Note: the PDK is modified. The flow below ran on IHP SG13G2 with a modified .lib file, in which the cells' delays, pin capacitances and power were randomly rescaled. The results are therefore not those of the original IHP SG13G2. The other PDK files (.lef, .gds, wire RC) are unchanged.

==> config.mk <==
export PLATFORM = ihp-sg13g2
export DESIGN_NAME = alarm_watchdog_bank
export DESIGN_NICKNAME = d
export VERILOG_FILES = /design/src/rtl/alarm_pkg.sv /design/src/rtl/alarm_wd_channel.sv /design/src/rtl/alarm_watchdog_bank.sv
export SDC_FILE = /design/constraint.sdc
export NUM_CORES = 1
export LEC_CHECK = 0
export BUFFER_PORTS_ARGS = -buffer_cell sg13g2_buf_2
export CAP_MARGIN = 20
export CORE_MARGIN = 20
export CORE_UTILIZATION = 35
export CTS_BUF_LIST = sg13g2_buf_4
export CTS_CLUSTER_DIAMETER = 80
export DETAILED_ROUTE_END_ITERATION = 10
export HOLD_SLACK_MARGIN = 0.08
export LIB_FILES = /design/modified/sg13g2_stdcell_typ_1p20V_25C.lib
export SLEW_MARGIN = 30
export SYNTH_ARGS = -nofsm -noshare
export SYNTH_HDL_FRONTEND = slang
export SYNTH_SLANG_ARGS = --single-unit
==> constraint.sdc <==
create_clock -name CLOCK -period 1.7 [get_ports CLOCK]
set_clock_uncertainty 0.05 [all_clocks]
set_input_delay 0.34 -clock CLOCK [delete_from_list [all_inputs] [get_ports CLOCK]]
set_output_delay 0.34 -clock CLOCK [all_outputs]
set_load 0.03 [all_outputs]
==> src/rtl/alarm_pkg.sv <==
// Shared types and helpers for the alarm watchdog bank.
package alarm_pkg;

    typedef enum logic [1:0] {
        DISARMED = 2'd0,
        ARMED    = 2'd1,
        TRIPPED  = 2'd2
    } ch_state_e;

    typedef enum logic {
        IDLE  = 1'b0,
        PULSE = 1'b1
    } rs_state_e;

    // Counter width able to hold 0..timeout.
    function automatic int cnt_width(input int timeout);
        return $clog2(timeout + 1);
    endfunction

    // Index of the lowest set bit; 0 when the vector is empty.
    function automatic logic [3:0] lowest_index(input logic [15:0] vec);
        logic [3:0] idx;
        idx = 4'd0;
        for (int i = 15; i >= 0; i--) begin
            if (vec[i]) idx = 4'(i);
        end
        return idx;
    endfunction

endpackage

==> src/rtl/alarm_wd_channel.sv <==
// One watchdog channel: kick-cleared tick counter plus DISARMED/ARMED/TRIPPED FSM.
module alarm_wd_channel
    import alarm_pkg::*;
#(
    parameter int TIMEOUT = 5
) (
    input  logic clk_i,
    input  logic rst_i,
    input  logic tick_i,       // already masked by standby
    input  logic kick_i,
    input  logic en_i,
    input  logic force_i,
    input  logic err_rst_i,
    output logic alarm_o,
    output logic trip_o        // high in the cycle the channel enters TRIPPED
);

    localparam int              CW   = cnt_width(TIMEOUT);
    localparam logic [CW-1:0]   LAST = CW'(TIMEOUT - 1);

    ch_state_e      state_q, state_d;
    logic [CW-1:0]  cnt_q, cnt_d;
    logic           trip;

    // State and counter registers.
    // NOTE: sequential state uses non-blocking assignments so every flop samples pre-edge values.
    always_ff @(posedge clk_i or posedge rst_i) begin
        if (rst_i) begin
            state_q <= DISARMED;
            cnt_q   <= '0;
        end else begin
            state_q <= state_d;
            cnt_q   <= cnt_d;
        end
    end

    // Next-state logic: kick beats a counting tick, forced test trips regardless.
    // NOTE: every combinational output gets a default first so no path can infer a latch.
    always_comb begin
        state_d = state_q;
        cnt_d   = cnt_q;
        trip    = 1'b0;
        case (state_q)
            DISARMED: begin
                cnt_d = '0;
                if (en_i) state_d = ARMED;
            end
            ARMED: begin
                if (!en_i) begin
                    state_d = DISARMED;
                    cnt_d   = '0;
                end else if (tick_i && force_i) begin
                    trip = 1'b1;
                end else if (kick_i) begin
                    cnt_d = '0;
                end else if (tick_i) begin
                    if (cnt_q == LAST) trip = 1'b1;
                    else               cnt_d = cnt_q + 1'b1;
                end
                if (trip) begin
                    state_d = TRIPPED;
                    cnt_d   = '0;
                end
            end
            TRIPPED: begin
                if (err_rst_i) begin
                    cnt_d   = '0;
                    state_d = en_i ? ARMED : DISARMED;
                end
            end
            default: begin
                state_d = DISARMED;
                cnt_d   = '0;
            end
        endcase
    end

    assign alarm_o = (state_q == TRIPPED);
    assign trip_o  = trip;

endmodule

==> src/rtl/alarm_watchdog_bank.sv <==
// Bank of watchdog channels with shared restart pulse, first-cause capture and warning filter.
module alarm_watchdog_bank
    import alarm_pkg::*;
#(
    parameter int N_CH        = 4,
    parameter int TIMEOUT     = 5,
    parameter int RESTART_LEN = 3,
    parameter int FILT_MAX    = 15,
    parameter int WARN_ON     = 12,
    parameter int WARN_OFF    = 4,
    parameter int UP_STEP     = 4
) (
    input  logic            CLOCK,
    input  logic            rst,
    input  logic            tick,
    input  logic [N_CH-1:0] kick,
    input  logic [N_CH-1:0] alarm_en,
    input  logic            test_force,
    input  logic            err_rst,
    input  logic            standby,
    output logic [N_CH-1:0] alarm_lat,
    output logic            any_alarm,
    output logic [3:0]      first_cause,
    output logic            restart_pulse,
    output logic            restart_light,
    output logic            warn
);

    localparam int LW = $clog2(FILT_MAX + 1);
    localparam int PW = $clog2(RESTART_LEN + 1);

    logic            tick_run;
    logic [N_CH-1:0] trip;
    logic [N_CH-1:0] rise;
    logic [N_CH-1:0] alarm_prev_q;

    rs_state_e       rs_q, rs_d;
    logic [PW-1:0]   pcnt_q, pcnt_d;
    logic            light_q, light_d;
    logic [3:0]      cause_q, cause_d;
    logic [LW-1:0]   level_q, level_d;
    logic            warn_q, warn_d;

    // Standby freezes everything that is paced by the timebase.
    assign tick_run = tick & ~standby;

    for (genvar g = 0; g < N_CH; g++) begin : g_ch
        alarm_wd_channel #(.TIMEOUT(TIMEOUT)) u_ch (
            .clk_i    (CLOCK),
            .rst_i    (rst),
            .tick_i   (tick_run),
            .kick_i   (kick[g]),
            .en_i     (alarm_en[g]),
            .force_i  (test_force),
            .err_rst_i(err_rst),
            .alarm_o  (alarm_lat[g]),
            .trip_o   (trip[g])
        );
    end

    assign any_alarm = |alarm_lat;
    assign rise      = alarm_lat & ~alarm_prev_q;

    // Registers for restart FSM, first cause, filter and edge detection.
    always_ff @(posedge CLOCK or posedge rst) begin
        if (rst) begin
            alarm_prev_q <= '0;
            rs_q         <= IDLE;
            pcnt_q       <= '0;
            light_q      <= 1'b0;
            cause_q      <= '0;
            level_q      <= '0;
            warn_q       <= 1'b0;
        end else begin
            alarm_prev_q <= alarm_lat;
            rs_q         <= rs_d;
            pcnt_q       <= pcnt_d;
            light_q      <= light_d;
            cause_q      <= cause_d;
            level_q      <= level_d;
            warn_q       <= warn_d;
        end
    end

    // Restart pulse: a fresh latch edge starts one fixed-length pulse; no retrigger.
    always_comb begin
        rs_d   = rs_q;
        pcnt_d = pcnt_q;
        case (rs_q)
            IDLE: begin
                if ((|rise) && !standby) begin
                    rs_d   = PULSE;
                    pcnt_d = '0;
                end
            end
            PULSE: begin
                if (pcnt_q == PW'(RESTART_LEN - 1)) begin
                    rs_d   = IDLE;
                    pcnt_d = '0;
                end else begin
                    pcnt_d = pcnt_q + 1'b1;
                end
            end
            default: begin
                rs_d   = IDLE;
                pcnt_d = '0;
            end
        endcase
    end

    // Restart light and first cause; a trip coinciding with err_rst keeps the light lit.
    always_comb begin
        light_d = light_q;
        cause_d = cause_q;
        if (|rise)                       light_d = 1'b1;
        else if (err_rst && !(|trip))    light_d = 1'b0;

        if ((|rise) && !(|alarm_prev_q)) cause_d = lowest_index(16'(rise));
        else if (!any_alarm)             cause_d = '0;
    end

    // Hysteretic warning filter, stepped on each live tick.
    always_comb begin
        level_d = level_q;
        warn_d  = warn_q;
        if (tick_run) begin
            if (any_alarm) begin
                if (int'(level_q) + UP_STEP >= FILT_MAX) level_d = LW'(FILT_MAX);
                else                                      level_d = level_q + LW'(UP_STEP);
            end else if (level_q != '0) begin
                level_d = level_q - 1'b1;
            end
        end
        if (int'(level_d) >= WARN_ON)       warn_d = 1'b1;
        else if (int'(level_d) <= WARN_OFF) warn_d = 1'b0;
    end

    assign restart_pulse = (rs_q == PULSE);
    assign restart_light = light_q;
    assign first_cause   = cause_q;
    assign warn          = warn_q;

endmodule
==> ihp-sg13g2_excerpts/config.mk <==
# Excerpt of ihp-sg13g2/config.mk
# A value set with ?= is a default, which the design's own settings replace.
export DONT_USE_CELLS += \
sg13g2_lgcp_1 \
sg13g2_sighold \
sg13g2_slgcp_1 \
sg13g2_dfrbp_2
export CORE_MARGIN ?= 17.5
export PLACE_DENSITY ?= 0.65
export MIN_ROUTING_LAYER    ?= Metal2
export MAX_ROUTING_LAYER    ?= Metal5
==> ihp-sg13g2_excerpts/tech.lef <==
# Excerpt of ihp-sg13g2/lef/sg13g2_tech.lef
LAYER Metal2
  TYPE ROUTING ;
  DIRECTION VERTICAL ;
  PITCH 0.48 ;
  WIDTH 0.20 ;
END Metal2
LAYER Metal3
  TYPE ROUTING ;
  DIRECTION HORIZONTAL ;
  PITCH 0.42 ;
  WIDTH 0.20 ;
END Metal3
LAYER Metal4
  TYPE ROUTING ;
  DIRECTION VERTICAL ;
  PITCH 0.48 ;
  WIDTH 0.20 ;
END Metal4
LAYER Metal5
  TYPE ROUTING ;
  DIRECTION HORIZONTAL ;
  PITCH 0.42 ;
  WIDTH 0.20 ;
END Metal5
# Excerpt of ihp-sg13g2/lef/sg13g2_stdcell.lef
SITE CoreSite
  CLASS CORE ;
  SIZE 0.48 BY 3.78 ;
END CoreSite
==> ihp-sg13g2_excerpts/setRC.tcl <==
# Excerpt of ihp-sg13g2/setRC.tcl
# Resistance in kohm and capacitance in pF, per um of wire. Final timing uses extracted values instead.
set_layer_rc -layer Metal2 -resistance 2.53519E-03 -capacitance 1.69121E-04
set_layer_rc -layer Metal3 -resistance 1.54329E-03 -capacitance 1.82832E-04
set_layer_rc -layer Metal4 -resistance 6.31424E-04 -capacitance 1.66454E-04
set_layer_rc -layer Metal5 -resistance 6.84051E-04 -capacitance 8.57431E-05
set_wire_rc -signal -resistance 2.07259E-03 -capacitance 1.73072E-04
set_wire_rc -clock -resistance 2.48603E-03 -capacitance 1.44812E-04
==> ihp-sg13g2_excerpts/modified/cells.lib <==
/* modified .lib (not the original values) */
/* An excerpt, not the whole library; the values are the modified ones that the flow read. Cells:
   for some kinds of gate, the type with the most total area after synthesis of run 1. It also
   covers part of the worst setup path after synthesis of run 1. Delay tables are given for some
   arcs of that path, cut to the rows and columns near its slews and loads. Where several tables fit
   an arc's edges, the slowest sets its delay; tables that set no delay on this path are left out.
   The other tables are samples, cut to their first index points. Everything else is left out. */
/* /design/modified/sg13g2_stdcell_typ_1p20V_25C.lib (modified) */
library (sg13g2_stdcell_typ_1p20V_25C) {
  delay_model : table_lookup;
  capacitive_load_unit (1,pf);
  leakage_power_unit : "1pW";
  time_unit : "1ns";
  voltage_unit : "1V";
  nom_voltage : 1.2;
  power_lut_template (POWER_7x7ds1) {
    variable_1 : input_transition_time;
    variable_2 : total_output_net_capacitance;
  }
  lu_table_template (TIMING_DELAY_7x7ds1) {
    variable_1 : input_net_transition;
    variable_2 : total_output_net_capacitance;
  }
  power_lut_template (passive_POWER_7x1ds1) {
    variable_1 : input_transition_time;
  }
  cell (sg13g2_a21oi_1) {
    area : 9.072;
    cell_leakage_power : 193.466;
    pin (Y) {
      direction : "output";
      function : "!((A1*A2)+B1)";
    }
    pin (A1) {
      direction : "input";
      capacitance : 0.0030742;
    }
    pin (A2) {
      direction : "input";
      capacitance : 0.00311048;
    }
    pin (B1) {
      direction : "input";
      capacitance : 0.00293586;
    }
  }
  cell (sg13g2_a22oi_1) {
    area : 10.8486;
    pin (Y) {
      direction : "output";
      function : "!((A1*A2)+(B1*B2))";
      timing () {
        related_pin : "A2";
        timing_sense : negative_unate;
        timing_type : combinational;
        when : "(A1 * B1)";
        cell_fall (TIMING_DELAY_7x7ds1) {
          index_1 ("0.0186, 0.0966");
          index_2 ("0.001, 0.0234, 0.039");
          values ( \
            "0.0648323, 0.192092, 0.278125", \
            "0.105285, 0.242117, 0.328689" \
          );
        }
      }
    }
    pin (A1) {
      direction : "input";
      capacitance : 0.00316568;
    }
    pin (A2) {
      direction : "input";
      capacitance : 0.0031576;
    }
    pin (B1) {
      direction : "input";
      capacitance : 0.00309863;
    }
    pin (B2) {
      direction : "input";
      capacitance : 0.0030757;
    }
  }
  cell (sg13g2_and2_1) {
    area : 9.072;
    cell_leakage_power : 178.893;
    pin (X) {
      direction : "output";
      function : "(A*B)";
      timing () {
        related_pin : "A";
        timing_sense : positive_unate;
        timing_type : combinational;
        cell_rise (TIMING_DELAY_7x7ds1) {
          index_1 ("0.0186, 0.0966, 0.174");
          index_2 ("0.001, 0.0234");
          values ( \
            "0.0510491, 0.104013", \
            "0.0758351, 0.129549", \
            "0.0921005, 0.14645" \
          );
        }
      }
    }
    pin (A) {
      direction : "input";
      capacitance : 0.00251713;
    }
    pin (B) {
      direction : "input";
      capacitance : 0.00251076;
    }
  }
  cell (sg13g2_buf_1) {
    area : 7.2576;
    cell_leakage_power : 190.848;
    pin (X) {
      direction : "output";
      function : "A";
      timing () {
        related_pin : "A";
        timing_sense : positive_unate;
        timing_type : combinational;
        cell_rise (TIMING_DELAY_7x7ds1) {
          index_1 ("0.0186, 0.0966, 0.174");
          index_2 ("0.001, 0.0234, 0.039");
          values ( \
            "0.0661022, 0.153369, 0.211325", \
            "0.110356, 0.198473, 0.256524", \
            "0.138038, 0.227136, 0.285076" \
          );
        }
      }
    }
    pin (A) {
      direction : "input";
      capacitance : 0.0026708;
    }
  }
  cell (sg13g2_dfrbpq_1) {
    area : 48.9888;
    cell_leakage_power : 719.828;
    pin (Q) {
      direction : "output";
      function : "IQ";
      timing () {
        related_pin : "CLK";
        timing_sense : non_unate;
        timing_type : rising_edge;
        cell_rise (TIMING_DELAY_7x7ds1) {
          index_1 ("0.0186, 0.0966");
          index_2 ("0.001, 0.0234");
          values ( \
            "0.164128, 0.232634", \
            "0.203577, 0.272687" \
          );
        }
      }
    }
    pin (CLK) {
      direction : "input";
      capacitance : 0.00210496;
      internal_power () {
        rise_power (passive_POWER_7x1ds1) {
          index_1 ("0.0186, 0.0966, 0.174");
          values ( \
            "0.0134771, 0.0130058, 0.013038" \
          );
        }
      }
    }
    pin (D) {
      direction : "input";
      capacitance : 0.00107891;
    }
    pin (RESET_B) {
      direction : "input";
      capacitance : 0.00386586;
    }
    ff (IQ,IQN) {
      clear : "RESET_B'";
      clocked_on : "CLK";
      next_state : "D";
    }
  }
  cell (sg13g2_inv_1) {
    area : 5.4432;
    cell_leakage_power : 78.754;
    pin (Y) {
      direction : "output";
      function : "!(A)";
    }
    pin (A) {
      direction : "input";
      capacitance : 0.0026954;
    }
  }
  cell (sg13g2_inv_2) {
    area : 7.2576;
    pin (Y) {
      direction : "output";
      function : "!(A)";
      timing () {
        related_pin : "A";
        timing_sense : negative_unate;
        timing_type : combinational;
        cell_fall (TIMING_DELAY_7x7ds1) {
          index_1 ("0.3294, 0.6408");
          index_2 ("0.001, 0.0468");
          values ( \
            "0.0469215, 0.175632", \
            "0.0598529, 0.240799" \
          );
        }
      }
    }
    pin (A) {
      direction : "input";
      capacitance : 0.00533439;
    }
  }
  cell (sg13g2_mux2_1) {
    area : 18.144;
    cell_leakage_power : 396.606;
    pin (X) {
      direction : "output";
      function : "(!S*A0)+(S*A1)";
      timing () {
        related_pin : "A0";
        timing_sense : positive_unate;
        timing_type : combinational;
        cell_rise (TIMING_DELAY_7x7ds1) {
          index_1 ("0.0186, 0.0966, 0.174");
          index_2 ("0.001, 0.0234");
          values ( \
            "0.0979808, 0.185564", \
            "0.142025, 0.230021", \
            "0.171996, 0.2611" \
          );
        }
      }
    }
    pin (A0) {
      direction : "input";
      capacitance : 0.00330885;
    }
    pin (A1) {
      direction : "input";
      capacitance : 0.00343269;
    }
    pin (S) {
      direction : "input";
      capacitance : 0.00600987;
    }
  }
  cell (sg13g2_nand2_1) {
    area : 7.2576;
    cell_leakage_power : 94.2449;
    pin (Y) {
      direction : "output";
      function : "!(A*B)";
      timing () {
        related_pin : "A";
        timing_sense : negative_unate;
        timing_type : combinational;
        cell_fall (TIMING_DELAY_7x7ds1) {
          index_1 ("0.0186, 0.0966");
          index_2 ("0.001, 0.0234");
          values ( \
            "0.0238179, 0.0980722", \
            "0.0418156, 0.130823" \
          );
        }
      }
    }
    pin (A) {
      direction : "input";
      capacitance : 0.00288593;
    }
    pin (B) {
      direction : "input";
      capacitance : 0.00297812;
    }
  }
  cell (sg13g2_nor2_1) {
    area : 7.2576;
    cell_leakage_power : 197.358;
    pin (Y) {
      direction : "output";
      function : "!(A+B)";
      internal_power () {
        related_pin : "B";
        rise_power (POWER_7x7ds1) {
          index_1 ("0.0186, 0.0966, 0.174");
          index_2 ("0.001, 0.0234");
          values ( \
            "0.00266232, 0.00316028", \
            "0.00256289, 0.00285839", \
            "0.00274655, 0.00283202" \
          );
        }
      }
    }
    pin (A) {
      direction : "input";
      capacitance : 0.00264539;
    }
    pin (B) {
      direction : "input";
      capacitance : 0.00253958;
    }
  }
  cell (sg13g2_nor4_2) {
    area : 21.7728;
    pin (Y) {
      direction : "output";
      function : "!(A+B+C+D)";
      timing () {
        related_pin : "A";
        timing_sense : negative_unate;
        timing_type : combinational;
        cell_rise (TIMING_DELAY_7x7ds1) {
          index_1 ("0.0186, 0.0966");
          index_2 ("0.001, 0.0468");
          values ( \
            "0.141229, 0.490365", \
            "0.173558, 0.523392" \
          );
        }
      }
    }
    pin (A) {
      direction : "input";
      capacitance : 0.00501023;
    }
    pin (B) {
      direction : "input";
      capacitance : 0.00497393;
    }
    pin (C) {
      direction : "input";
      capacitance : 0.00493469;
    }
    pin (D) {
      direction : "input";
      capacitance : 0.00481455;
    }
  }
  cell (sg13g2_o21ai_1) {
    area : 9.072;
    cell_leakage_power : 188.694;
    pin (Y) {
      direction : "output";
      function : "!((A1+A2)*B1)";
      timing () {
        related_pin : "A2";
        timing_sense : negative_unate;
        timing_type : combinational;
        cell_rise (TIMING_DELAY_7x7ds1) {
          index_1 ("0.0186, 0.0966");
          index_2 ("0.001, 0.0234");
          values ( \
            "0.0631625, 0.233673", \
            "0.0949292, 0.272151" \
          );
        }
      }
      internal_power () {
        related_pin : "B1";
        rise_power (POWER_7x7ds1) {
          index_1 ("0.0186, 0.0966");
          index_2 ("0.001, 0.0234");
          values ( \
            "0.00210589, 0.0027445", \
            "0.00191518, 0.002451" \
          );
        }
      }
    }
    pin (A1) {
      direction : "input";
      capacitance : 0.00262981;
    }
    pin (A2) {
      direction : "input";
      capacitance : 0.00260567;
    }
    pin (B1) {
      direction : "input";
      capacitance : 0.00250351;
    }
  }
  cell (sg13g2_or2_1) {
    area : 9.072;
    cell_leakage_power : 144.768;
    pin (X) {
      direction : "output";
      function : "(A+B)";
      timing () {
        related_pin : "A";
        timing_sense : positive_unate;
        timing_type : combinational;
        cell_rise (TIMING_DELAY_7x7ds1) {
          index_1 ("0.0186, 0.0966, 0.174");
          index_2 ("0.001, 0.0234, 0.039");
          values ( \
            "0.0501664, 0.108883, 0.147539", \
            "0.0832421, 0.142425, 0.181127", \
            "0.104572, 0.164529, 0.203195" \
          );
        }
      }
    }
    pin (A) {
      direction : "input";
      capacitance : 0.00251812;
    }
    pin (B) {
      direction : "input";
      capacitance : 0.00234306;
    }
  }
  cell (sg13g2_tielo) {
    area : 7.2576;
    cell_leakage_power : 90.2429;
    pin (L_LO) {
      direction : "output";
      function : "0";
    }
  }
}
The following results are with the modified .lib, not the original.
# Yosys cells after proc, flatten, opt, wreduce, memory -nomap -nowiden

Index checks and enable logic that the tools add are counted.

Flip-flop bits (word level): 37
Output and inout port bits: 12
Input port bits: 14

Equality and inequality tests: 39
Add/subtract/negate cells: 8
Bitwise operators: 5
Reduce and logical (&&, ||, !) cells: 26
$lt $le $gt $ge: 3
Mux-type cells: 101

Operators with widths:

| operator            | count |
|---|---|
| $mux 3              | 25 |
| $mux 1              | 38 |
| $mux 2              | 19 |
| $mux 4              | 9 |
| $pmux 2 s3          | 4 |
| $pmux 3 s2          | 4 |
| $ne 5x5->1 const B  | 4 |
| $ne 2x2->1 const B  | 9 |
| $reduce_and 4->1    | 4 |
| $reduce_or 4->1     | 4 |
| $ne 5x3->1 const B  | 3 |
| $add 3x1->3 const B | 4 |
| $eq 3x3->1 const B  | 4 |
| $reduce_and 3->1    | 4 |
| $eq 2x2->1 const B  | 5 |
| $ne 3x2->1 const B  | 3 |
| $eq 2x1->1 const B  | 4 |
| $logic_not 2->1     | 4 |
| $ne 4x3->1 const B  | 2 |
| $ne 4x4->1 const B  | 2 |
| $add 4x3->5 const B | 1 |
| $ge 5x4->1 const B  | 1 |
| $ne 5x4->1 const B  | 1 |
| $add 4x3->4 const B | 1 |
| other kinds (16)    | 23 |

# Depth between registers and ports, before layout

Gate-level depths: netlist of run 1.

Word-level depth: 13
Gate-level depth with buffers: 8

# Hierarchy

A second synthesis of run 1 with hierarchy kept.

Cells, all modules: 246
Area, all modules: 3628.7 um^2

Modules (own cells, without submodules):

| module              | sequential area each (um^2) | area an instance (um^2) | cells each | times used |
|---|---|---|---|---|
| alarm_wd_channel    | 244.9                       | 573.4                   | 41         | 4 |
| alarm_watchdog_bank | 734.8                       | 1335.3                  | 82         | 1 |

# Worst setup path before layout of run 1

OpenSTA, ideal clock, no wires.

Path type: register to register
From: register g_ch[3].u_ch.state_q[0]
To: register warn_q, in the netlist warn
Required time: 1.524 ns
Setup time: 0.126 ns
Setup slack: 0.336 ns
Stages on the path, launching flop included: 9
Arrival time: 1.189 ns
Cell sequence: dfrbpq_1 nand2b_2 inv_4 nor4_2 inv_2 o21ai_1 a22oi_1 o21ai_1 nand2_1

Word-level cells in the longest chain between the ends: 6

RTL lines:

| what                                               | RTL line                                               | RTL |
|---|---|---|
| start, declared                                    | alarm_wd_channel.sv:21                                 | `ch_state_e state_q, state_d;` |
| start signal, assigned                             | alarm_wd_channel.sv:32                                 | `state_q <= state_d;` |
| $eq 2x2->1 (*)                                     | alarm_wd_channel.sv:78                                 | `assign alarm_o = (state_q == TRIPPED);` |
| via g_ch[3].u_ch.alarm_o                           | alarm_wd_channel.sv:14                                 | `output logic alarm_o,` |
| $reduce_or 4->1 (*)                                | alarm_watchdog_bank.sv:61                              | `assign any_alarm = \|alarm_lat;` |
| via any_alarm                                      | alarm_watchdog_bank.sv:22                              | `output logic any_alarm,` |
| $mux 4 (*)                                         | alarm_watchdog_bank.sv:127                             | `if (any_alarm) begin` |
| $mux 4 (*)                                         | alarm_watchdog_bank.sv:126                             | `if (tick_run) begin` |
| via level_d[2]                                     | alarm_watchdog_bank.sv:41                              | `logic [LW-1:0] level_q, level_d;` |
| $ge 4x4->1 / $le 4x3->1 (equally long branches)    | alarm_watchdog_bank.sv:134, alarm_watchdog_bank.sv:135 |  |
| $mux 1 / $reduce_bool 2->1 (equally long branches) | --                                                     |  |
| end signal, assigned                               | alarm_watchdog_bank.sv:81                              | `warn_q <= warn_d;` |
| end, declared                                      | alarm_watchdog_bank.sv:42                              | `logic warn_q, warn_d;` |

Mark *: on every way through the listed nets, which the timed path passes. The rest lies on a longest branch.
A chain may end at the register's enable or synchronous reset.

# Final worst setup path of run 1

From: register g_ch[0].u_ch.state_q[0]
To: output any_alarm

Word-level cells in the longest chain between the ends: 2

RTL lines:

| what                   | RTL line |
|---|---|
| start, declared        | alarm_wd_channel.sv:21 |
| start signal, assigned | alarm_wd_channel.sv:32 |
| $eq 2x2->1             | alarm_wd_channel.sv:78 |
| $reduce_or 4->1        | alarm_watchdog_bank.sv:61 |
| end, declared          | alarm_watchdog_bank.sv:22 |

No other way between the ends.

# The excerpt's cells in the synthesized netlist of run 1

Instances and area:

| cell type                     | count | area of all instances (um^2) |
|---|---|---|
| dfrbpq_1                      | 35    | 1714.6 |
| o21ai_1                       | 31    | 281.2 |
| nor2_1                        | 31    | 225.0 |
| a21oi_1                       | 18    | 163.3 |
| nand2_1                       | 14    | 101.6 |
| mux2_1                        | 5     | 90.7 |
| and2_1                        | 6     | 54.4 |
| inv_1                         | 10    | 54.4 |
| buf_1                         | 7     | 50.8 |
| or2_1                         | 4     | 36.3 |
| inv_2                         | 3     | 21.8 |
| nor4_2                        | 1     | 21.8 |
| a22oi_1                       | 2     | 21.7 |
| tielo                         | 1     | 7.3 |
| types not in the excerpt (12) | 60    | 622.3 |
| all cells                     | 228   | 3467.2 |

# Cell delays on the worst setup path before layout of run 1

OpenSTA, ideal clock, no wires.

Path type: register to register
Clock arrival at the launching flip-flop: 0.0000 ns

Arc by arc:

| cell type | timing arc | transitions  | input transition (ns) | fanout | output load (pF) | cell delay (ns) | arrival at the output (ns) |
|---|---|---|---|---|---|---|---|
| dfrbpq_1  | CLK -> Q   | rise -> rise | 0.0000                | 3      | 0.0080           | 0.1762          | 0.1762 |
| nand2b_2  | A_N -> Y   | rise -> rise | 0.0464                | 4      | 0.0187           | 0.0857          | 0.2619 |
| inv_4     | A -> Y     | rise -> fall | 0.0442                | 3      | 0.0088           | 0.0234          | 0.2854 |
| nor4_2    | A -> Y     | fall -> rise | 0.0152                | 7      | 0.0266           | 0.3346          | 0.6200 |
| inv_2     | A -> Y     | rise -> fall | 0.3546                | 5      | 0.0406           | 0.1628          | 0.7828 |
| o21ai_1   | A1 -> Y    | fall -> rise | 0.1181                | 1      | 0.0032           | 0.1259          | 0.9087 |
| a22oi_1   | A2 -> Y    | rise -> fall | 0.0829                | 3      | 0.0065           | 0.1312          | 1.0399 |
| o21ai_1   | A2 -> Y    | fall -> rise | 0.0956                | 1      | 0.0029           | 0.1098          | 1.1496 |
| nand2_1   | A -> Y     | rise -> fall | 0.0827                | 1      | 0.0011           | 0.0390          | 1.1886 |

Arrival time: 1.1886 ns
Required time: 1.5244 ns
Setup slack: 0.3358 ns

The following results are with the modified .lib, not the original.
==> results of run 1 <==
[what timing repair did]
action                                  CTS  global route
endpoints found under the setup margin    0             1
setup buffers                             0             6
resized for setup                         0             1
[worst max-delay path, delay by kind of cell (launching register included)]
kind / cells / cell delay, ps
AND/OR/NAND/NOR: 2 / 420
buffers and inverters: 3 / 270
flip-flops: 1 / 210
[sequential cells by signal, indices dropped and copies added, names as in the netlist]
name               flops
pcnt_q                 2
restart_light          1
g_ch.u_ch.state_q      8
g_ch.u_ch.cnt_q       12
alarm_prev_q           4
level_q                4
warn                   1
restart_pulse          1
first_cause            2
[power breakdown]
group          internal [mW]  switching, mW
combinational          0.116          0.145
clock                  0.174          0.182
sequential              1.49         0.0472
total                   1.78          0.374
[kinds of logic (layout without fill, tap and decap cells)]
| kind of cell | after synthesis | after routing |
|---|---|---|
| AOI/OAI and AO/OA | 60 | 60 |
| buffers and inverters | 23 | 73 |
| DFF | 35 | 35 |
| muxes | 5 | 5 |
| other | 1 | 2 |
| and+or+nand+nor | 104 | 104 |
[placed cells by master (no fill, tap or decap), drive strengths merged]
master,instances
tielo,2
nor2b,9
nand4,2
nand3b,4
or3,2
nand2b,10
and2,6
nand3,5
nor3,13
a22oi,2
dfrbpq,35
mux2,5
a21oi,18
nor2,31
o21ai,31
a21o,9
buf,53
nand2,14
inv,20
or2,4
nor4,4
[final cells by class]
| class | instances | area (um2) |
|---|---|---|
| fill | 582 | 5450 |
| sequential | 35 | 1710 |
| multi-input combinational | 169 | 1580 |
| timing repair buffer | 44 | 370 |
| clock buffer | 9 | 131 |
| inverter | 15 | 98.0 |
| clock inverter | 5 | 27.2 |
| tie | 2 | 14.5 |
[worst paths after layout]
| kind | from | to |
|---|---|---|
| setup / recovery | g_ch[0].u_ch.state_q[0] | any_alarm |
| hold / removal | alarm_en[0] | g_ch[0].u_ch.state_q[0] |
| setup reg to reg | g_ch[0].u_ch.state_q[0] | level_q[0] |
| hold reg to reg | g_ch[1].u_ch.cnt_q[2] | g_ch[1].u_ch.cnt_q[2] |
| max in group asynchronous | rst | pcnt_q[0] |
| min in group asynchronous | rst | g_ch[0].u_ch.cnt_q[1] |
[metrics by stage]
stage | cells | TNS [ps]
floorplan | 229 | 0
finish | 279 | 0
global route | 279 | -1.58
global placement | 259 | 0
CTS | 273 | 0
detailed placement | 259 | 0
[per-layer routing]
metal	GRT usage	up-vias	wire length, um
Metal1	-	898	-
Metal2	0.103	738	3120
Metal3	0.0764	32	2930
Metal4	0	0	150
Metal5	0	-	0
==> impl_results.html, run 1 <==
<table>
<tr><th>Metric</th><th>Value</th></tr>
<tr><th colspan="2">Floorplan</th></tr>
<tr><td>Tap cells</td><td>0</td></tr>
<tr><td>Die outline width</td><td>140 um</td></tr>
<tr><td>Ports</td><td>26</td></tr>
<tr><td>Area of the die</td><td>19500 um2</td></tr>
<tr><td>Standard-cell rows</td><td>25</td></tr>
<tr><td>Vertical extent of the die</td><td>140 um</td></tr>
<tr><td>Area inside the core boundary</td><td>9390 um2</td></tr>
<tr><td>Initial cell density of the core</td><td>0.369</td></tr>
<tr><th colspan="2">Logic synthesis</th></tr>
<tr><td>Top cells by instance count after synthesis</td><td>35 x dfrbpq_1, 31 x nor2_1, 31 x o21ai_1</td></tr>
<tr><td>Cell with the most instances after synthesis</td><td>dfrbpq_1</td></tr>
<tr><td>Fraction of the mapped netlist area in compound gates</td><td>0.167</td></tr>
<tr><td>Share of synthesized area occupied by flip-flops and latches</td><td>0.495</td></tr>
<tr><td>Main combinational cell family by area after synthesis</td><td>simple AND/OR/NAND/NOR gates</td></tr>
<tr><td>Netlist area before placement</td><td>3470 um2</td></tr>
<tr><td>Prevailing post-synth register cell</td><td>dfrbpq_1</td></tr>
<tr><td>Simple-gate share of the synthesized area</td><td>0.263</td></tr>
<tr><td>Share of the synthesized netlist area taken by xor and xnor gates</td><td>0</td></tr>
<tr><td>Leading cell types by total area after synthesis</td><td>dfrbpq_1 49%, o21ai_1 8.1%, nor2_1 6.5%, a21oi_1 4.7%, nor3_1 3.4%</td></tr>
<tr><td>Post-synthesis cell type with the largest combined area</td><td>dfrbpq_1</td></tr>
<tr><td>Yosys warnings</td><td>1</td></tr>
<tr><td>Area share of the leading cell type in the synthesized netlist</td><td>0.495</td></tr>
<tr><td>Count of unique library cells instantiated by Yosys</td><td>26</td></tr>
<tr><td>Flops &amp; latches, synth</td><td>35</td></tr>
<tr><td>Synthesized instance count</td><td>228</td></tr>
<tr><td>Avg Inst Size Synth</td><td>15.2 um2</td></tr>
<tr><td>Multiplexer area fraction after synthesis</td><td>0.0262</td></tr>
<tr><th colspan="2">Final layout</th></tr>
<tr><td>Finished Core Util</td><td>0.419</td></tr>
<tr><td>Area added between synthesis and finish</td><td>13.6%</td></tr>
<tr><td>Final Cell Area</td><td>3940 um2</td></tr>
<tr><td>Diode count</td><td>0</td></tr>
<tr><td>Share of post-route cells with drive strength above 1</td><td>0.147</td></tr>
<tr><td>Final Net Count</td><td>290</td></tr>
<tr><th colspan="2">Setup path</th></tr>
<tr><td>Data arrival at the endpoint of the critical path</td><td>1230 ps</td></tr>
<tr><td>Kind of start point of the critical path</td><td>flop</td></tr>
<tr><td>Reg-to-reg slack, setup</td><td>160 ps</td></tr>
<tr><td>Worst path max stage delay</td><td>310 ps</td></tr>
<tr><td>R2r worst-path depth</td><td>8</td></tr>
<tr><td>List of cells traversed by the critical path</td><td>nand2b_1 &gt; inv_4 &gt; nor4_2 &gt; inv_2 &gt; buf_4</td></tr>
<tr><td>Category of the worst setup path capture point</td><td>primary output</td></tr>
<tr><td>Maximum fanout encountered on the critical timing path</td><td>4</td></tr>
<tr><td>Slowest cell on the critical path</td><td>nor4_2</td></tr>
<tr><td>Type of the setup path with the least slack</td><td>flop to primary output</td></tr>
<tr><td>Endpoint required time on the critical path</td><td>1310 ps</td></tr>
<tr><th colspan="2">Global routing</th></tr>
<tr><td>Global routing usage summed across all routing layers</td><td>0.0441</td></tr>
<tr><td>Vias in the first global route</td><td>1633</td></tr>
<tr><td>First-pass GRT wire length</td><td>9530 um</td></tr>
<tr><td>Initial antenna violation count</td><td>0</td></tr>
<tr><td>Residual overflow from global routing</td><td>0</td></tr>
<tr><td>Pin count of the biggest net entering global routing</td><td>9</td></tr>
<tr><th colspan="2">Clock network</th></tr>
<tr><td>TritonCTS clock tree</td><td>built</td></tr>
<tr><td>CTS Root Cell</td><td>buf_4</td></tr>
<tr><td>Clock slew at the register clock pins of the worst setup and hold paths</td><td>50 ps</td></tr>
<tr><td>Clock Latency Late Sink</td><td>320 ps</td></tr>
<tr><td>Clk buf depth</td><td>2</td></tr>
<tr><td>Sinks on the clock net</td><td>35</td></tr>
<tr><td>TritonCTS Buffers</td><td>9</td></tr>
<tr><td>CTS H-Tree Depth</td><td>3</td></tr>
<tr><td>Post-CTS Hold Fix Bufs</td><td>0</td></tr>
<tr><th colspan="2">Timing</th></tr>
<tr><td>Number of setup violations in the final report</td><td>0</td></tr>
<tr><td>Actual transition at the worst max-transition pin</td><td>312 ps</td></tr>
<tr><td>Fin. max-slew vios</td><td>0</td></tr>
<tr><td>Relative slew slack</td><td>0.876</td></tr>
<tr><td>Number of hold-slack violations in the final timing report</td><td>0</td></tr>
<tr><td>Hold Slack</td><td>125 ps</td></tr>
<tr><td>Max Fclk</td><td>0.617 GHz</td></tr>
<tr><td>Clock period minus final worst setup slack</td><td>1620 ps</td></tr>
<tr><td>Final setup margin</td><td>80.4 ps</td></tr>
<tr><td>Pins over their fanout limit</td><td>0</td></tr>
<tr><td>Final period utilization</td><td>0.953</td></tr>
<tr><th colspan="2">Flow run</th></tr>
<tr><td>Max-capacitance violation count</td><td>0</td></tr>
<tr><th colspan="2">Placement</th></tr>
<tr><td>Pre-CTS setup slack</td><td>110 ps</td></tr>
<tr><td>Weighted congestion at the end of routability-driven global placement</td><td>0.480</td></tr>
<tr><td>Post-Place Cell Area</td><td>3730 um2</td></tr>
<tr><td>Port Buf Inserts</td><td>23</td></tr>
<tr><td>DPL Wire Length</td><td>4740 um</td></tr>
<tr><th colspan="2">Detailed routing</th></tr>
<tr><td>Antenna viol nets, final</td><td>0</td></tr>
<tr><td>Detailed Route WL</td><td>6210 um</td></tr>
<tr><td>1st-iter DRT viols</td><td>74</td></tr>
<tr><td>Number of iterations in the first detailed-routing pass</td><td>4</td></tr>
<tr><td>Vias post-DR</td><td>1668</td></tr>
<tr><td>Post-detailed-route DRC marker count</td><td>0</td></tr>
<tr><td>Wire length per cell</td><td>22.2 um</td></tr>
<tr><td>Routed vias/inst</td><td>5.98</td></tr>
<tr><th colspan="2">Status</th></tr>
<tr><td>Outcome</td><td>finished clean</td></tr>
<tr><th colspan="2">Hold path</th></tr>
<tr><td>Hold WC Path Type</td><td>input pin to flop</td></tr>
<tr><td>Hold Path Depth</td><td>2</td></tr>
<tr><th colspan="2">Pwr</th></tr>
<tr><td>Overall power of the completed layout</td><td>2.15 mW</td></tr>
<tr><td>P_leak</td><td>561 nW</td></tr>
<tr><td>Max rail drop VDD</td><td>4.60 mV</td></tr>
<tr><td>Total power density per cell area</td><td>547 nW/um2</td></tr>
</table>
No activity file was read; power rests on OpenSTA's default activity.
==> run 2, diff against run 1 <==
==> constraint.sdc (replaced) <==
create_clock -name CLOCK -period 1.82 [get_ports CLOCK]
set_clock_uncertainty 0.05 [all_clocks]
set_input_delay 0.364 -clock CLOCK [delete_from_list [all_inputs] [get_ports CLOCK]]
set_output_delay 0.364 -clock CLOCK [all_outputs]
set_load 0.03 [all_outputs]
The following results are with the modified .lib, not the original.
==> run 2 against run 1 <==
Effect of this change:
- combinational power shrank 8.4%
- register-to-register slack gained 70 ps
- global-route usage is essentially flat
- highest routed layer unchanged
- first-iteration DRC count grew 57%
==> impl_results.html, run 2 (synthesis results as in run 1) <==
<table>
<tr><th>Metric</th><th>Value</th></tr>
<tr><th colspan="2">Floorplan</th></tr>
<tr><td>Ports</td><td>26 (unchanged)</td></tr>
<tr><td>Die outline width</td><td>140 um (unchanged)</td></tr>
<tr><td>Area inside the core boundary</td><td>9390 um2 (unchanged)</td></tr>
<tr><td>Standard-cell rows</td><td>25 (unchanged)</td></tr>
<tr><td>Vertical extent of the die</td><td>140 um (unchanged)</td></tr>
<tr><td>Initial cell density of the core</td><td>0.369 (unchanged)</td></tr>
<tr><td>Area of the die</td><td>19500 um2 (unchanged)</td></tr>
<tr><td>Tap cells</td><td>0 (unchanged)</td></tr>
<tr><th colspan="2">Setup path</th></tr>
<tr><td>List of cells traversed by the critical path</td><td>nand2b_1 &gt; inv_4 &gt; nor4_2 &gt; buf_1 &gt; mux2_1 &gt; a22oi_1 &gt; nand4_1 &gt; nand2_1</td></tr>
<tr><td>Slowest cell on the critical path</td><td>nor4_2</td></tr>
<tr><td>Data arrival at the endpoint of the critical path</td><td>1730 ps (+500 ps)</td></tr>
<tr><td>Endpoint required time on the critical path</td><td>1960 ps (+650 ps)</td></tr>
<tr><td>Category of the worst setup path capture point</td><td>flop</td></tr>
<tr><td>Kind of start point of the critical path</td><td>flop</td></tr>
<tr><td>Number of buffer and inverter stages on the critical path</td><td>2 (-1)</td></tr>
<tr><td>Worst path max stage delay</td><td>250 ps (-60 ps)</td></tr>
<tr><td>Worst path top cell family by delay</td><td>simple AND/OR/NAND/NOR gates</td></tr>
<tr><td>Type of the setup path with the least slack</td><td>flop to flop</td></tr>
<tr><td>Maximum fanout encountered on the critical timing path</td><td>5 (+1)</td></tr>
<tr><th colspan="2">Flow run</th></tr>
<tr><td>Max-capacitance violation count</td><td>0 (unchanged)</td></tr>
<tr><th colspan="2">Detailed routing</th></tr>
<tr><td>1st-iter DRT viols</td><td>116 (+57%)</td></tr>
<tr><td>Post-detailed-route DRC marker count</td><td>0 (unchanged)</td></tr>
<tr><td>Routed wl Metal4</td><td>50 um (-67%)</td></tr>
<tr><td>Wire length per cell</td><td>22.7 um (+2.2%)</td></tr>
<tr><td>Metal3 wire length</td><td>2880 um (-1.7%)</td></tr>
<tr><td>Vias post-DR</td><td>1629 (-2.3%)</td></tr>
<tr><td>Detailed Route WL</td><td>6180 um (-0.37%)</td></tr>
<tr><td>Routed vias/inst</td><td>5.99 (+0.18%)</td></tr>
<tr><td>Number of iterations in the first detailed-routing pass</td><td>4 (unchanged)</td></tr>
<tr><td>Antenna viol nets, final</td><td>0 (unchanged)</td></tr>
<tr><td>Post-route Metal2 wirelength</td><td>3250 um (+4.1%)</td></tr>
<tr><th colspan="2">Placement</th></tr>
<tr><td>Port Buf Inserts</td><td>23 (unchanged)</td></tr>
<tr><td>Weighted congestion at the end of routability-driven global placement</td><td>0.482 (+0.42%)</td></tr>
<tr><td>DPL Wire Length</td><td>4880 um (+3.1%)</td></tr>
<tr><th colspan="2">Timing</th></tr>
<tr><td>Clock period minus final worst setup slack</td><td>1590 ps</td></tr>
<tr><td>Fin. max-slew vios</td><td>0 (unchanged)</td></tr>
<tr><td>Relative slew slack</td><td>0.888 (+0.0125)</td></tr>
<tr><td>Setup repair after global routing missed its margin</td><td>false</td></tr>
<tr><td>Actual transition at the worst max-transition pin</td><td>281 ps (-31.4 ps)</td></tr>
<tr><td>Pins over their fanout limit</td><td>0 (unchanged)</td></tr>
<tr><td>Number of setup violations in the final report</td><td>0 (unchanged)</td></tr>
<tr><td>Number of hold-slack violations in the final timing report</td><td>0 (unchanged)</td></tr>
<tr><td>Final period utilization</td><td>0.876</td></tr>
<tr><td>TNS Setup</td><td>0 ps (unchanged)</td></tr>
<tr><td>Max Fclk</td><td>0.627 GHz</td></tr>
<tr><th colspan="2">Global routing</th></tr>
<tr><td>Residual overflow from global routing</td><td>0 (unchanged)</td></tr>
<tr><td>Global routing usage summed across all routing layers</td><td>0.0445 (+0.000363)</td></tr>
<tr><td>First-pass GRT wire length</td><td>9630 um (+0.99%)</td></tr>
<tr><td>Vias in the first global route</td><td>1641 (+0.49%)</td></tr>
<tr><td>Initial antenna violation count</td><td>0 (unchanged)</td></tr>
<tr><td>Pin count of the biggest net entering global routing</td><td>9 (unchanged)</td></tr>
<tr><th colspan="2">Clock network</th></tr>
<tr><td>Clock Latency Late Sink</td><td>310 ps (about the same)</td></tr>
<tr><td>Clock slew at the register clock pins of the worst setup and hold paths</td><td>50 ps (about the same)</td></tr>
<tr><td>TritonCTS Buffers</td><td>9 (unchanged)</td></tr>
<tr><td>Sinks on the clock net</td><td>35 (unchanged)</td></tr>
<tr><td>Quantity of gates resized following cts</td><td>0 (unchanged)</td></tr>
<tr><td>CTS H-Tree Depth</td><td>3 (unchanged)</td></tr>
<tr><td>TritonCTS clock tree</td><td>built</td></tr>
<tr><td>Post CTS Setup Buffer Count</td><td>0 (unchanged)</td></tr>
<tr><td>CTS Root Cell</td><td>buf_4</td></tr>
<tr><td>Clk buf depth</td><td>2 (unchanged)</td></tr>
<tr><td>Post-CTS Hold Fix Bufs</td><td>0 (unchanged)</td></tr>
<tr><th colspan="2">Final layout</th></tr>
<tr><td>Share of post-route cells with drive strength above 1</td><td>0.147 (about the same)</td></tr>
<tr><td>Leading cell type in the layout, fill and taps excluded</td><td>dfrbpq_1</td></tr>
<tr><td>Finished Core Util</td><td>0.414 (-0.00560)</td></tr>
<tr><td>Fill count</td><td>607 (+4.3%)</td></tr>
<tr><td>Highest-count cells in the layout ignoring fill and taps</td><td>35 x dfrbpq_1, 31 x nor2_1, 31 x o21ai_1</td></tr>
<tr><td>Register with the highest flop count</td><td>g_ch.u_ch.cnt_q</td></tr>
<tr><td>Largest regs</td><td>g_ch.u_ch.cnt_q x12, g_ch.u_ch.state_q x8</td></tr>
<tr><td>Final Net Count</td><td>283 (-2.4%)</td></tr>
<tr><td>Number of flip-flops in the largest register</td><td>12 (unchanged)</td></tr>
<tr><td>Area added between synthesis and finish</td><td>12.0%</td></tr>
<tr><td>Diode count</td><td>0 (unchanged)</td></tr>
<tr><th colspan="2">Status</th></tr>
<tr><td>Outcome</td><td>finished clean</td></tr>
<tr><th colspan="2">Pwr</th></tr>
<tr><td>P_leak</td><td>559 nW (-0.38%)</td></tr>
<tr><td>Max rail drop VDD</td><td>4.57 mV (-0.80%)</td></tr>
<tr><td>Overall power of the completed layout</td><td>2.00 mW (-7.1%)</td></tr>
<tr><td>Total power density per cell area</td><td>515 nW/um2 (-5.8%)</td></tr>
<tr><th colspan="2">Hold path</th></tr>
<tr><td>Hold WC Path Type</td><td>input pin to flop</td></tr>
</table>
run 2: cell count changes in the layout (fill, tap and decap cells not counted):
cell and change:
buf_1 -6, buf_2 -1
run 2: through the flow:
| step | std cells | hold slack [ps] | worst slack [ps] | area, um2 |
|---|---|---|---|---|
| after floorplan | 229 | 225 | 456 | 3470 |
| after global placement | 256 | 242 | 201 | 3710 |
| after detailed placement | 256 | 247 | 198 | 3710 |
| after CTS | 270 | 159 | 27.7 | 3870 |
| after global routing | 272 | 142 | 120 | 3880 |
| final | 272 | 173 | 225 | 3880 |
run 2: power by group:
part           switching, mW  internal [mW]
clock network          0.163          0.162
registers             0.0451           1.39
logic                  0.132          0.107
total                  0.341           1.66
run 2: path summary, 6_finish.rpt:
path,from,to,slack [ps],cells after the start
max,g_ch[0].u_ch.state_q[0],warn,230,8
min,alarm_en[0],g_ch[0].u_ch.state_q[0],170,2
max reg2reg,g_ch[0].u_ch.state_q[0],warn,230,8
min reg2reg,warn,warn,260,2
max in group asynchronous,rst,g_ch[1].u_ch.state_q[0],1040,3
min in group asynchronous,rst,g_ch[3].u_ch.state_q[0],320,2
run 2: worst register-to-register path, delay by kind of cell (launching register included):
family	cells	stage delay [ps]
AO/OA/AOI/OAI	1	170
buffers and inverters	2	280
AND/OR/NAND/NOR	4	520
multiplexers	1	240
flip-flops	1	220
run 2: final cells by class:
type,count,area [um2],area share
clock buffer,9,131,0.0336
clock inverter,5,27.2,0.00701
inverter,15,98.0,0.0252
multi-input combinational,169,1580,0.407
sequential,35,1710,0.441
tie,2,14.5,0.00374
timing repair buffer,37,318,0.0817
run 2: layer usage:
| layer | track usage | part of all wire | vias to the layer above |
|---|---|---|---|
| Metal1 | - | - | 892 |
| Metal2 | 0.107 | 0.53 | 723 |
| Metal3 | 0.0748 | 0.47 | 14 |
| Metal4 | 0 | 0.0081 | 0 |
| Metal5 | 0 | 0 | - |
==> run 3, diff against run 2 <==
--- a/config.mk
+++ b/config.mk
@@ -7,6 +7,8 @@
 export LEC_CHECK = 0
 export BUFFER_PORTS_ARGS = -buffer_cell sg13g2_buf_2
 export CAP_MARGIN = 20
+export CELL_PAD_IN_SITES_DETAIL_PLACEMENT = 1
+export CELL_PAD_IN_SITES_GLOBAL_PLACEMENT = 1
 export CORE_MARGIN = 20
 export CORE_UTILIZATION = 35
 export CTS_BUF_LIST = sg13g2_buf_4
@@ -14,6 +16,7 @@
 export DETAILED_ROUTE_END_ITERATION = 10
 export HOLD_SLACK_MARGIN = 0.08
 export LIB_FILES = /design/modified/sg13g2_stdcell_typ_1p20V_25C.lib
+export PLACE_DENSITY_LB_ADDON = 0.1
 export SLEW_MARGIN = 30
 export SYNTH_ARGS = -nofsm -noshare
 export SYNTH_HDL_FRONTEND = slang
The following results are with the modified .lib, not the original.
==> run 3 against run 2 <==
Effect of this change:
- clock power grew 6%
- register-to-register slack is essentially flat
- die area is the same
- flip-flop and latch count is the same
- first-iteration DRC count shrank 38%
- via count grew 3.1%
- final cell count grew 2.6%
==> impl_results.html, run 3 (synthesis results as in run 1) <==
<table>
<tr><th>Metric</th><th>Value</th></tr>
<tr><th colspan="2">Timing</th></tr>
<tr><td>Pins over their fanout limit</td><td>0 (unchanged)</td></tr>
<tr><td>TNS Setup</td><td>0 ps (unchanged)</td></tr>
<tr><td>Number of hold-slack violations in the final timing report</td><td>0 (unchanged)</td></tr>
<tr><td>Actual transition at the worst max-transition pin</td><td>321 ps (+40.9 ps)</td></tr>
<tr><td>Fin. max-slew vios</td><td>0 (unchanged)</td></tr>
<tr><td>Relative slew slack</td><td>0.872 (-0.0163)</td></tr>
<tr><td>Setup repair after global routing missed its margin</td><td>false</td></tr>
<tr><td>Number of setup violations in the final report</td><td>0 (unchanged)</td></tr>
<tr><td>Final period utilization</td><td>0.908 (+0.0315)</td></tr>
<tr><td>Hold Slack</td><td>146 ps (-26.8 ps)</td></tr>
<tr><td>Max Fclk</td><td>0.605 GHz (-3.5%)</td></tr>
<tr><td>Clock period minus final worst setup slack</td><td>1650 ps (+57.3 ps)</td></tr>
<tr><th colspan="2">Final layout</th></tr>
<tr><td>Leading cell type in the layout, fill and taps excluded</td><td>dfrbpq_1</td></tr>
<tr><td>Highest-count cells in the layout ignoring fill and taps</td><td>35 x dfrbpq_1, 31 x nor2_1, 31 x o21ai_1</td></tr>
<tr><td>Final Net Count</td><td>290 (+2.5%)</td></tr>
<tr><td>Diode count</td><td>0 (unchanged)</td></tr>
<tr><td>Share of post-route cells with drive strength above 1</td><td>0.140 (-0.00727)</td></tr>
<tr><td>Number of flip-flops in the largest register</td><td>12 (unchanged)</td></tr>
<tr><td>Area added between synthesis and finish</td><td>13.4%</td></tr>
<tr><td>Largest regs</td><td>g_ch.u_ch.cnt_q x12, g_ch.u_ch.state_q x8</td></tr>
<tr><td>Register with the highest flop count</td><td>g_ch.u_ch.cnt_q</td></tr>
<tr><th colspan="2">Detailed routing</th></tr>
<tr><td>Vias post-DR</td><td>1680 (+3.1%)</td></tr>
<tr><td>Routed vias/inst</td><td>6.02 (+0.54%)</td></tr>
<tr><td>Routed wl Metal4</td><td>38 um (-24%)</td></tr>
<tr><td>Wire length per cell</td><td>24.6 um (+8.4%)</td></tr>
<tr><td>Post-detailed-route DRC marker count</td><td>0 (unchanged)</td></tr>
<tr><td>Detailed Route WL</td><td>6870 um (+11%)</td></tr>
<tr><td>Antenna viol nets, final</td><td>0 (unchanged)</td></tr>
<tr><td>Post-route Metal2 wirelength</td><td>3420 um (+5.4%)</td></tr>
<tr><td>1st-iter DRT viols</td><td>72 (-38%)</td></tr>
<tr><td>Number of iterations in the first detailed-routing pass</td><td>4 (unchanged)</td></tr>
<tr><td>Metal3 wire length</td><td>3420 um (+18%)</td></tr>
<tr><th colspan="2">Placement</th></tr>
<tr><td>DPL Wire Length</td><td>5270 um (+8.0%)</td></tr>
<tr><td>Port Buf Inserts</td><td>23 (unchanged)</td></tr>
<tr><td>Weighted congestion at the end of routability-driven global placement</td><td>0.494 (+2.5%)</td></tr>
<tr><th colspan="2">Pwr</th></tr>
<tr><td>Total power density per cell area</td><td>514 nW/um2 (about the same)</td></tr>
<tr><td>Internal Power</td><td>1.66 mW (about the same)</td></tr>
<tr><td>Share of power burned in the clock network</td><td>0.170 (+0.007)</td></tr>
<tr><td>Switching component of the power</td><td>0.363 mW (+6.7%)</td></tr>
<tr><td>Switching share of total power</td><td>0.180 (+0.00931)</td></tr>
<tr><td>Max rail drop VDD</td><td>3.70 mV (-19%)</td></tr>
<tr><td>P_leak</td><td>515 nW (-7.7%)</td></tr>
<tr><td>Flop pwr share</td><td>0.708 (-0.010)</td></tr>
<tr><td>Combinational Power Share</td><td>0.121 (about the same)</td></tr>
<tr><th colspan="2">Clock network</th></tr>
<tr><td>CTS Root Cell</td><td>buf_4</td></tr>
<tr><td>TritonCTS Buffers</td><td>9 (unchanged)</td></tr>
<tr><td>CTS H-Tree Depth</td><td>3 (unchanged)</td></tr>
<tr><td>Clock slew at the register clock pins of the worst setup and hold paths</td><td>50 ps (about the same)</td></tr>
<tr><td>TritonCTS clock tree</td><td>built</td></tr>
<tr><td>Clock Latency Late Sink</td><td>320 ps (about the same)</td></tr>
<tr><td>Sinks on the clock net</td><td>35 (unchanged)</td></tr>
<tr><td>Clk buf depth</td><td>2 (unchanged)</td></tr>
<tr><th colspan="2">Global routing</th></tr>
<tr><td>Global routing usage summed across all routing layers</td><td>0.0509 (+0.00642)</td></tr>
<tr><td>Residual overflow from global routing</td><td>0 (unchanged)</td></tr>
<tr><td>Pin count of the biggest net entering global routing</td><td>9 (unchanged)</td></tr>
<tr><td>Initial antenna violation count</td><td>0 (unchanged)</td></tr>
<tr><td>Vias in the first global route</td><td>1800 (+9.7%)</td></tr>
<tr><td>First-pass GRT wire length</td><td>11000 um (+14%)</td></tr>
<tr><th colspan="2">Floorplan</th></tr>
<tr><td>Standard-cell rows</td><td>25 (unchanged)</td></tr>
<tr><td>Tap cells</td><td>0 (unchanged)</td></tr>
<tr><td>Die outline width</td><td>140 um (unchanged)</td></tr>
<tr><td>Vertical extent of the die</td><td>140 um (unchanged)</td></tr>
<tr><td>Ports</td><td>26 (unchanged)</td></tr>
<tr><td>Area inside the core boundary</td><td>9390 um2 (unchanged)</td></tr>
<tr><td>Initial cell density of the core</td><td>0.369 (unchanged)</td></tr>
<tr><td>Area of the die</td><td>19500 um2 (unchanged)</td></tr>
<tr><th colspan="2">Setup path</th></tr>
<tr><td>Reg-to-reg slack, setup</td><td>240 ps (about the same)</td></tr>
<tr><td>Kind of start point of the critical path</td><td>flop</td></tr>
<tr><td>Worst path max stage delay</td><td>320 ps (+70 ps)</td></tr>
<tr><td>Slowest cell on the critical path</td><td>nor4_2</td></tr>
<tr><td>Data arrival at the endpoint of the critical path</td><td>1240 ps (-490 ps)</td></tr>
<tr><td>Endpoint required time on the critical path</td><td>1410 ps (-550 ps)</td></tr>
<tr><td>List of cells traversed by the critical path</td><td>nand2b_1 &gt; inv_4 &gt; nor4_2 &gt; inv_2 &gt; buf_4</td></tr>
<tr><td>Category of the worst setup path capture point</td><td>primary output</td></tr>
<tr><td>Type of the setup path with the least slack</td><td>flop to primary output</td></tr>
<tr><td>Maximum fanout encountered on the critical timing path</td><td>5 (unchanged)</td></tr>
<tr><th colspan="2">Hold path</th></tr>
<tr><td>Hold WC Path Type</td><td>input pin to flop</td></tr>
<tr><th colspan="2">Status</th></tr>
<tr><td>Outcome</td><td>finished clean</td></tr>
<tr><th colspan="2">Flow run</th></tr>
<tr><td>Max-capacitance violation count</td><td>0 (unchanged)</td></tr>
</table>
run 3: cell types whose count changed in the layout (fill, tap and decap cells not counted):
cell   change
buf_1      +8
buf_2      -1
run 3: layer usage:
layer,track usage,vias up,share of wire
Metal1,-,900,-
Metal2,0.115,773,0.50
Metal3,0.0908,7,0.50
Metal4,0,0,0.0055
Metal5,0,-,0
run 3: timing repair:
action / 4_1_cts / 5_1_grt
setup buffers: 0 / 5
endpoints found under the hold margin: 0 / 0
endpoints found under the setup margin: 0 / 1
hold buffers: 0 / 0
resized for setup: 0 / 1
run 3: per-stage QoR:
| step | power [mW] | cell area, um2 | util | instances | setup slack, ps |
|---|---|---|---|---|---|
| finish | 2.02 | 3930 | 0.419 | 279 | 168 |
| global route | 2.10 | 3930 | 0.419 | 279 | 0.836 |
| CTS | 2.04 | 3890 | 0.414 | 274 | 19.7 |
| detailed placement | 1.70 | 3730 | 0.398 | 260 | 285 |
| global placement | 1.70 | 3730 | 0.398 | 260 | 306 |
| floorplan | 1.62 | 3470 | - | 229 | 456 |
run 3: worst paths after layout:
kind                       cells after the start                 endpoint                    start
hold / removal                                 2  g_ch[1].u_ch.state_q[0]              alarm_en[1]
setup / recovery                               5                any_alarm  g_ch[0].u_ch.state_q[0]
max in group asynchronous                      3    g_ch[1].u_ch.cnt_q[2]                      rst
min in group asynchronous                      2               level_q[0]                      rst
setup reg to reg                               8                     warn  g_ch[0].u_ch.state_q[0]
hold reg to reg                                2                     warn                     warn
run 3: cell type report:
class	count	area, um2
Tie cell	2	14.5
Sequential cell	35	1710
Clock buffer	9	131
Fill cell	685	5460
Multi-Input combinational cell	169	1580
Clock inverter	5	27.2
Inverter	15	98.0
Timing Repair Buffer	44	367
run 3: power by group through the flow:
stage	logic (mW)	registers [mW]	clock network [mW]
after detailed placement	0.244	1.45	0
after global placement	0.244	1.46	0
after floorplan	0.159	1.46	0
after CTS	0.246	1.43	0.357
final	0.246	1.43	0.345
after global routing	0.276	1.44	0.388
run 3: critical path: cells and delay by family, from the launching register on:
kind,cells,cell delay [ps]
buffers and inverters,3,270
DFF,1,210
and+or+nand+nor,2,430
